===== src/rtl/sparc_wb_pkg.sv =====
// Shared types and constants for the SPARC writeback stage.
// Decode helpers used by wb_stage_seq and wb_pair_splitter.
package sparc_wb_pkg;

  typedef enum logic [1:0] {
    IDLE = 2'd0,
    W1   = 2'd1,
    W2   = 2'd2
  } wb_state_e;

  localparam logic [1:0]  OP_LOAD    = 2'b11;
  localparam logic [1:0]  OP_BRSETHI = 2'b00;
  localparam logic [2:0]  OP2_SETHI  = 3'b100;
  localparam int unsigned REG_G0     = 0;

  // sethi 0,%g0 is the canonical NOP; rd is passed zero-extended to 32 bits.
  function automatic logic is_nop(input logic [1:0] op, input logic [2:0] op2,
                                  input logic [31:0] rd);
    return (op == OP_BRSETHI) && (op2 == OP2_SETHI) && (rd == REG_G0);
  endfunction

endpackage


===== src/rtl/wb_pair_splitter.sv =====
// Produces the address/data/enable for one register-file write: the single or
// first half (high word for pairs) or the second half (base+1, low word).
module wb_pair_splitter
  import sparc_wb_pkg::*;
#(
  parameter int XLEN    = 32,
  parameter int RADDR_W = 5
) (
  input  logic [2*XLEN-1:0]  word,
  input  logic [RADDR_W-1:0] base,
  input  logic               is_double,
  input  logic               second,
  input  logic               write,
  output logic               we,
  output logic [RADDR_W-1:0] addr,
  output logic [XLEN-1:0]    data
);

  always_comb begin
    addr = base;
    data = word[XLEN-1:0];
    if (second) begin
      addr = {base[RADDR_W-1:1], 1'b1};
    end else if (is_double) begin
      data = word[2*XLEN-1:XLEN];
    end
    // %g0 is hardwired zero: each half is dropped independently.
    we = write && (addr != RADDR_W'(REG_G0));
  end

endmodule


===== src/rtl/wb_stage_seq.sv =====
// Registered SPARC writeback stage: selects load/ALU data, drops NOPs and %g0
// writes, splits pair writes over two cycles. Optional counters: WB_PERF_CNT_EN.
module wb_stage_seq
  import sparc_wb_pkg::*;
#(
  parameter int XLEN    = 32,
  parameter int RADDR_W = 5
) (
  input  logic               clk,
  input  logic               reset,
  input  logic               in_valid,
  output logic               in_ready,
  input  logic [2*XLEN-1:0]  alures_in,
  input  logic [2*XLEN-1:0]  load_data_in,
  input  logic [RADDR_W-1:0] regD_in,
  input  logic [1:0]         op_in,
  input  logic [2:0]         op2_in,
  input  logic [5:0]         op3_in,
  input  logic               regWrite_in,
  input  logic               regWriteDouble_in,
  output logic               rf_we,
  output logic [RADDR_W-1:0] rf_waddr,
  output logic [XLEN-1:0]    rf_wdata,
  output logic               align_err
`ifdef WB_PERF_CNT_EN
  ,
  output logic [31:0]        retire_cnt,
  output logic [31:0]        nop_cnt
`endif
);

  wb_state_e state_reg, state_next;

  logic [2*XLEN-1:0]  word_reg;
  logic [RADDR_W-1:0] base_reg;
  logic               pair_reg;

  logic               accept;
  logic               nop;
  logic               do_double;
  logic               do_write;
  logic [2*XLEN-1:0]  sel;
  logic [RADDR_W-1:0] first_addr;

  logic               split_second;
  logic [2*XLEN-1:0]  split_word;
  logic [RADDR_W-1:0] split_base;
  logic               split_double;
  logic               split_write;
  logic               split_we;
  logic [RADDR_W-1:0] split_addr;
  logic [XLEN-1:0]    split_data;

  // op3 travels with the instruction but is not decoded in this stage.
  logic unused_op3;
  assign unused_op3 = ^op3_in;

  always_comb begin
    sel        = (op_in == OP_LOAD) ? load_data_in : alures_in;
    nop        = is_nop(op_in, op2_in, 32'(regD_in));
    in_ready   = !((state_reg == W1) && pair_reg);
    accept     = in_valid && in_ready;
    do_double  = !nop && regWriteDouble_in;
    do_write   = !nop && (regWriteDouble_in || regWrite_in);
    first_addr = do_double ? {regD_in[RADDR_W-1:1], 1'b0} : regD_in;

    // While the second half is owed, the splitter works from latched state only.
    split_second = !in_ready;
    split_word   = split_second ? word_reg : sel;
    split_base   = split_second ? base_reg : first_addr;
    split_double = split_second ? 1'b1     : do_double;
    split_write  = split_second ? 1'b1     : (accept && do_write);
  end

  always_comb begin
    state_next = IDLE;
    unique case (state_reg)
      W1: begin
        if (pair_reg)                state_next = W2;
        else if (accept && do_write) state_next = W1;
      end
      IDLE, W2: begin
        if (accept && do_write)      state_next = W1;
      end
      default: state_next = IDLE;
    endcase
  end

  wb_pair_splitter #(
    .XLEN    (XLEN),
    .RADDR_W (RADDR_W)
  ) u_splitter (
    .word      (split_word),
    .base      (split_base),
    .is_double (split_double),
    .second    (split_second),
    .write     (split_write),
    .we        (split_we),
    .addr      (split_addr),
    .data      (split_data)
  );

  always_ff @(posedge clk) begin
    if (reset) begin
      state_reg <= IDLE;
      word_reg  <= '0;
      base_reg  <= '0;
      pair_reg  <= 1'b0;
      rf_we     <= 1'b0;
      rf_waddr  <= '0;
      rf_wdata  <= '0;
      align_err <= 1'b0;
    end else begin
      state_reg <= state_next;
      pair_reg  <= in_ready && accept && do_double;
      if (accept) begin
        word_reg <= sel;
        base_reg <= first_addr;
      end
      rf_we     <= split_we;
      if (split_we) begin
        rf_waddr <= split_addr;
        rf_wdata <= split_data;
      end
      align_err <= accept && do_double && regD_in[0];
    end
  end

`ifdef WB_PERF_CNT_EN
  always_ff @(posedge clk) begin
    if (reset) begin
      retire_cnt <= '0;
      nop_cnt    <= '0;
    end else if (accept) begin
      if (nop) nop_cnt    <= nop_cnt + 32'd1;
      else     retire_cnt <= retire_cnt + 32'd1;
    end
  end
`endif

endmodule

===== config.mk =====
export PLATFORM = ihp-sg13g2
export DESIGN_NAME = wb_stage_seq
export DESIGN_NICKNAME = d
export VERILOG_FILES = /design/src/rtl/sparc_wb_pkg.sv /design/src/rtl/wb_pair_splitter.sv /design/src/rtl/wb_stage_seq.sv
export SDC_FILE = /design/constraint.sdc
export NUM_CORES = 1
export LEC_CHECK = 0
export ABC_AREA = 1
export BUFFER_PORTS_ARGS = -buffer_cell sg13g2_buf_2
export CORE_MARGIN = 18
export CORE_UTILIZATION = 53
export DETAILED_ROUTE_END_ITERATION = 12
export PLACE_DENSITY = 0.8
export SETUP_SLACK_MARGIN = 0.05
export SYNTH_ARGS = -nofsm -noshare
export SYNTH_HDL_FRONTEND = slang
export SYNTH_HIERARCHICAL = 1
export SYNTH_SLANG_ARGS = --single-unit

===== constraint.sdc =====
create_clock -name clk -period 1.9 [get_ports clk]
set_input_delay 0.19 -clock clk [delete_from_list [all_inputs] [get_ports clk]]
set_output_delay 0.19 -clock clk [all_outputs]
set_load 0.01 [all_outputs]

==> results of run 1 <==
kinds of logic (layout without fill, tap and decap cells):
kind of cell    count (synthesis)  count (layout)  synth area share [%]
compound gates                250             250                 17.87
buf+inv                       217             453                 15.06
flops                         111             111                 42.73
mux                            64              64                 9.126
other cells                     1             111               0.05704
simple gates                  262             262                 15.16
metrics by stage:
stage               cell area (sq um)  worst slack [ps]  util [%]  hold slack [ps]  cells
CTS                             15630             216.8     66.88            10.33   1251
detailed placement              14870             246.7     63.65            289.1   1233
global route                    15630             77.96     66.88            12.99   1251
global placement                14870             306.6     63.65            281.2   1233
finish                          15630             232.2     66.88            42.18   1251
floorplan                       13520             426.1         -            271.3   1015
worst max-delay path: stages (launching register included):
cell	delay, ps
dfrbpq_1	200
nand3_1	220
buf_1	170
o21ai_1	140
nor2_1	70
nand2_1	50
nor2b_1	40
nor2b_1	100
buf_1	200
buf_1	190
o21ai_1	100
a21oi_1	70
synthesized netlist by cell type, drive strengths merged:
library cell / number
a21oi: 108
and2: 1
buf: 70
dfrbpq: 111
inv: 147
mux2: 64
nand2: 238
nand2b: 1
nand3: 3
nor2: 11
nor2b: 6
nor3: 2
o21ai: 142
tiehi: 1
area by class of cell:
| cell class | instances | area share, % |
|---|---|---|
| repair buffers | 288 | 15.74 |
| tie cells | 111 | 5.154 |
| multi-input cells | 576 | 34.32 |
| clock buffers | 17 | 4.795 |
| flip-flops and latches | 111 | 34.79 |
| inverters | 147 | 5.166 |
| clock inverters | 1 | 0.03483 |
layer usage:
metal	GRT usage (%)	vias to the layer above	routed length [microns]
Metal1	-	3530	-
Metal2	24.14	2658	14360
Metal3	13.76	68	10140
Metal4	0	2	409
Metal5	0	-	18
worst paths after layout:
path	depth (start not counted)	end	from	slack, ps
worst max-delay path	11	rf_wdata[9]	state_reg[0]	230
worst min register to register	2	base_reg[2]	base_reg[2]	290
worst max register to register	11	rf_wdata[9]	state_reg[0]	230
worst min-delay path	2	rf_we	reset	40
power breakdown:
part / total, uW / internal (uW) / switching (uW)
registers: 3400 / 3350 / 49.9
clock network: 1900 / 1260 / 640
logic: 712 / 314 / 398
==> impl_metrics.tcl, run 1 <==
set metrics [dict create \
    cts_max_level 4 \
    insertion_delay_ps 300 \
    synth-seq-area-share_pct 42.73 \
    rows 40 \
    clk_pin_slew_ps 30 \
    drv_fanout 1 \
    initial_core_util_pct 54.45 \
    largest_reg_flops 64 \
    synth_seq_cells 111 \
    first_pass_iters 4 \
    layout.nets 1401 \
    yosysTopAreaCell "dfrbpq_1" \
    cts_tree "built" \
    layout-drive-gt1-share_pct 16.71 \
    grt_antenna_before_repair 0 \
    clock_tree.root_cell "buf_8" \
    grt_pass1_vias 6418 \
    yosysWarnings 4 \
    finalCritPeriodShare_pct 87.78 \
    drt_wl_total_microns 24930 \
    fmax_mhz 599.6 \
    cts_sinks 111 \
    routedWlPerCell_microns 19.93 \
    avgSynthCellArea_sq_um 14.06 \
    worstHoldPathType "in -> reg" \
    maxCapViolations 0 \
    final_max_slew_viol_count 0 \
    relSlewSlack_pct 90.77 \
    arrival_ps 1840 \
    dpl.hpwl_microns 20380 \
    status "finished with violations" \
    grtUsageTotal_pct 9.182 \
    vdd_drop_max_mv 4.790 \
    crit_path_end_kind "register" \
    leakage_uw 0.5775 \
    tns_ps 0 \
    synth_cells 905 \
    areaGrowthSynthToFinish_pct 22.83 \
    clock_path_buffers 2 \
    grt_pass1_wl_microns 39200 \
    yosys.area.top_type_share_pct 42.73 \
    hold_buffers 0 \
    failed_checks "fanout limit" \
    ant_nets 0 \
    worstMarginPinSlew_ps 231.5 \
    cp_max_fo 8 \
    setup_viol 0 \
    die_area_sq_um 36460 \
    mostFrequentLayoutCell "nand2_1" \
    powerDensity_nw_per_um2 385.0 \
    antennaDiodeCount 0 \
    clock_skew_ps 5.226 \
    cp-start-kind "register" \
    period_needed_ps 1668 \
    vias 6258 \
    via_per_inst 5.002 \
    tapCellCount 0 \
    syn_area_sq_um 12720 \
    synth_area_leaders "dfrbpq_1 (43%), nand2_1 (14%), o21ai_1 (10%)" \
    postCtsSetupBuffers 0 \
    die_h_microns 190.9 \
    grt_max_degree 17 \
    core_sq_um 23370 \
    worst-setup-path-type "reg -> reg" \
    cts_buffers 17 \
    ios 189 \
    layout_common_cells "nand2_1 (237), buf_2 (186), inv_1 (146)" \
    dieWidth_microns 190.9 \
    cts_resized 0 \
    io_buffers 182 \
    synthDistinctLibCells 22 \
    worst_ep_required_time_ps 2070 \
    hold_violations 0 \
    rsz0062_at_grt "no" \
    route.detailed.drc 0 \
    drtIter0Drc 301 \
    overflow 0 \
    gp_congestion 0.5481 \
    multiInputGateArea_sq_um 5363 \
    fill_cells 1184 \
    p_total_uw 6017 \
    regArea_sq_um 5438 \
]
No activity file was read; power rests on OpenSTA's default activity.
==> inputs of run 2 (changes only) <==
--- a/config.mk
+++ b/config.mk
@@ -5,12 +5,11 @@
 export SDC_FILE = /design/constraint.sdc
 export NUM_CORES = 1
 export LEC_CHECK = 0
-export ABC_AREA = 1
 export BUFFER_PORTS_ARGS = -buffer_cell sg13g2_buf_2
 export CORE_MARGIN = 18
 export CORE_UTILIZATION = 53
 export DETAILED_ROUTE_END_ITERATION = 12
-export PLACE_DENSITY = 0.8
+export PLACE_DENSITY = 0.81
 export SETUP_SLACK_MARGIN = 0.05
 export SYNTH_ARGS = -nofsm -noshare
 export SYNTH_HDL_FRONTEND = slang
==> impl_metrics.tcl, run 2 <==
set metrics [dict create \
    reg2reg_slack_ps 240 \
    synth-seq-area-share_pct 46.99 \
    synth_ff_type "dfrbpq_1" \
    mostFrequentLayoutCell "a21oi_1" \
    antennaDiodeCount 0 \
    grt_max_degree 17 \
    cp-start-kind "register" \
    synth_cells 761 \
    cts_tree "built" \
    layout_common_cells "a21oi_1 (234), buf_2 (186), dfrbpq_1 (111), tiehi (111), buf_1 (105)" \
    routedWlPerCell_microns 21.91 \
    io_buffers 182 \
    cts_max_level 4 \
    insertion_delay_ps 300 \
    synthDistinctLibCells 25 \
    synth_seq_cells 111 \
    worstMarginPinSlew_ps 247.5 \
    grt_pass1_wl_microns 38100 \
    dieWidth_microns 183.8 \
    rsz0062_at_grt "no" \
    wl_metal2_microns 13460 \
    clock_skew_ps 2.169 \
    clock_tree.root_cell "buf_8" \
    status "finished with violations" \
    worst-setup-path-type "reg -> reg" \
    powerDensity_nw_per_um2 400.1 \
    setup_viol 0 \
    areaGrowthSynthToFinish_pct 28.66 \
    drtIter0Drc 306 \
    endpoint "rf_wdata[16]" \
    cp_max_fo 8 \
    crit_path_end_kind "register" \
    hold_buffers 0 \
    rows 38 \
    die_area_sq_um 33770 \
    maxCapViolations 0 \
    worstHoldPathType "in -> reg" \
    drt_wl_total_microns 24340 \
    vdd_drop_max_mv 7.607 \
    r2r_start "state_reg[1]" \
    arrival_ps 1830 \
    layout-drive-gt1-share_pct 18.99 \
    initial_core_util_pct 54.67 \
    layout.nets 1261 \
    fmax_mhz 602.2 \
    via_per_inst 5.347 \
    ant_nets 0 \
    clk_pin_slew_ps 30 \
    final_util_pct 70.34 \
    finalWorstSetupSlack_ps 239.4 \
    postCtsSetupBuffers 0 \
    overflow 0 \
    tns_ps 0 \
    cts_buffers 17 \
    period_needed_ps 1661 \
    wl_metal3_microns 10150 \
    ios 189 \
    final_cells 1111 \
    finalCritPeriodShare_pct 87.40 \
    core_sq_um 21170 \
    vias 5941 \
    drv_fanout 1 \
    place_ws_ps 178.8 \
    grt_pass1_vias 6032 \
    synth_area_leaders "dfrbpq_1 (47%), a21oi_1 (18%), mux2_1 (5.6%)" \
    r2r_end "rf_wdata[16]" \
    grt_antenna_before_repair 0 \
    leakage_uw 0.4757 \
    tapCellCount 0 \
    final_max_slew_viol_count 0 \
    r2r_cells 11 \
    grtUsageTotal_pct 9.794 \
    critPathLaunch "state_reg[1]" \
    yosys.area.top_type_share_pct 46.99 \
    route.detailed.drc 0 \
    wl_metal4_microns 705 \
    worst_ep_required_time_ps 2070 \
    dpl.hpwl_microns 19860 \
    p_total_uw 5956 \
    cts_resized 0 \
    relSlewSlack_pct 90.13 \
    die_h_microns 183.8 \
    gp_congestion 0.5174 \
    yosysTopAreaCell "dfrbpq_1" \
    clock_path_buffers 2 \
    avgSynthCellArea_sq_um 15.21 \
    failed_checks "fanout limit" \
    synth.most_common_cell "a21oi_1" \
    cts_sinks 111 \
    largest_reg_flops 64 \
    syn_area_sq_um 11570 \
    yosysWarnings 4 \
    placed_cells 1091 \
    synthTopCellsByCount "a21oi_1 (234), dfrbpq_1 (111), and2_1 (68)" \
    hold_violations 0 \
    first_pass_iters 5 \
]
## run 2: cell count changes after synthesis, sizes merged, moves of 2 or more
cell / change
nand2: -190
inv: -141
a21oi: +126
o21ai: -75
and2: +67
nor2: +55
nand2b: +36
mux2: -26
buf: +3
nand3: -3
nor2b: -3
nor4: +3
and3: +2
## run 2: per-stage QoR
stage                     hold slack (ps)  instance area (sq um)
after CTS                           44.76                  14870
final                               61.08                  14890
after global placement              287.1                  14120
after floorplan                     276.5                  12370
after global routing                51.11                  14890
after detailed placement            294.4                  14120
## run 2: worst max-delay path: stages (launching register included)
cell      delay, ps
dfrbpq_1        180
nand3b_1        110
buf_1           160
buf_1           200
buf_1           190
buf_1           150
buf_1           170
nor2_1           60
a21oi_1          70
mux2_1          110
nand2_1          60
a21oi_1          80
## run 2: logic make-up (layout without fill, tap and decap cells)
family,after synthesis,after routing,share of synthesized area [%]
DFF,111,111,46.99
AOI/OAI and AO/OA,301,301,23.60
muxes,38,38,5.989
and+or+nand+nor,231,231,16.57
other,1,111,0.06272
buffers and inverters,79,319,6.789
## run 2: layout make-up
cell class	count	area (sq um)
Multi-Input combinational cell	570	5342
Clock buffer	17	749.3
Timing Repair Buffer	295	2517
Clock inverter	1	5.443
Inverter	6	32.66
Tie cell	111	805.6
Fill cell	1075	6278
Sequential cell	111	5438
## run 2: worst min-delay path by stage
stage,startpoint,end,slack (ps),depth (start not counted)
CTS,regD_in[0],align_err,40,2
detailed placement,rf_wdata[19],rf_wdata[19],290,2
finish,reset,rf_wdata[0],60,2
global route,regD_in[0],align_err,50,2
floorplan,regWriteDouble_in,pair_reg,280,1
global placement,base_reg[4],base_reg[4],290,2
## run 2: report_power, final
| group | switching, uW | internal [uW] | total, uW |
|---|---|---|---|
| registers | 51.1 | 3350 | 3400 |
| logic | 340 | 318 | 658 |
| clock network | 633 | 1260 | 1890 |
## run 2: per-layer routing
layer   up-vias  part of all wire [%]  GRT usage [%]
Metal1     3281                     -              -
Metal2     2526                    55          25.65
Metal3      129                    42          14.73
Metal4        5                   2.9        0.05327
Metal5        -                 0.090              0
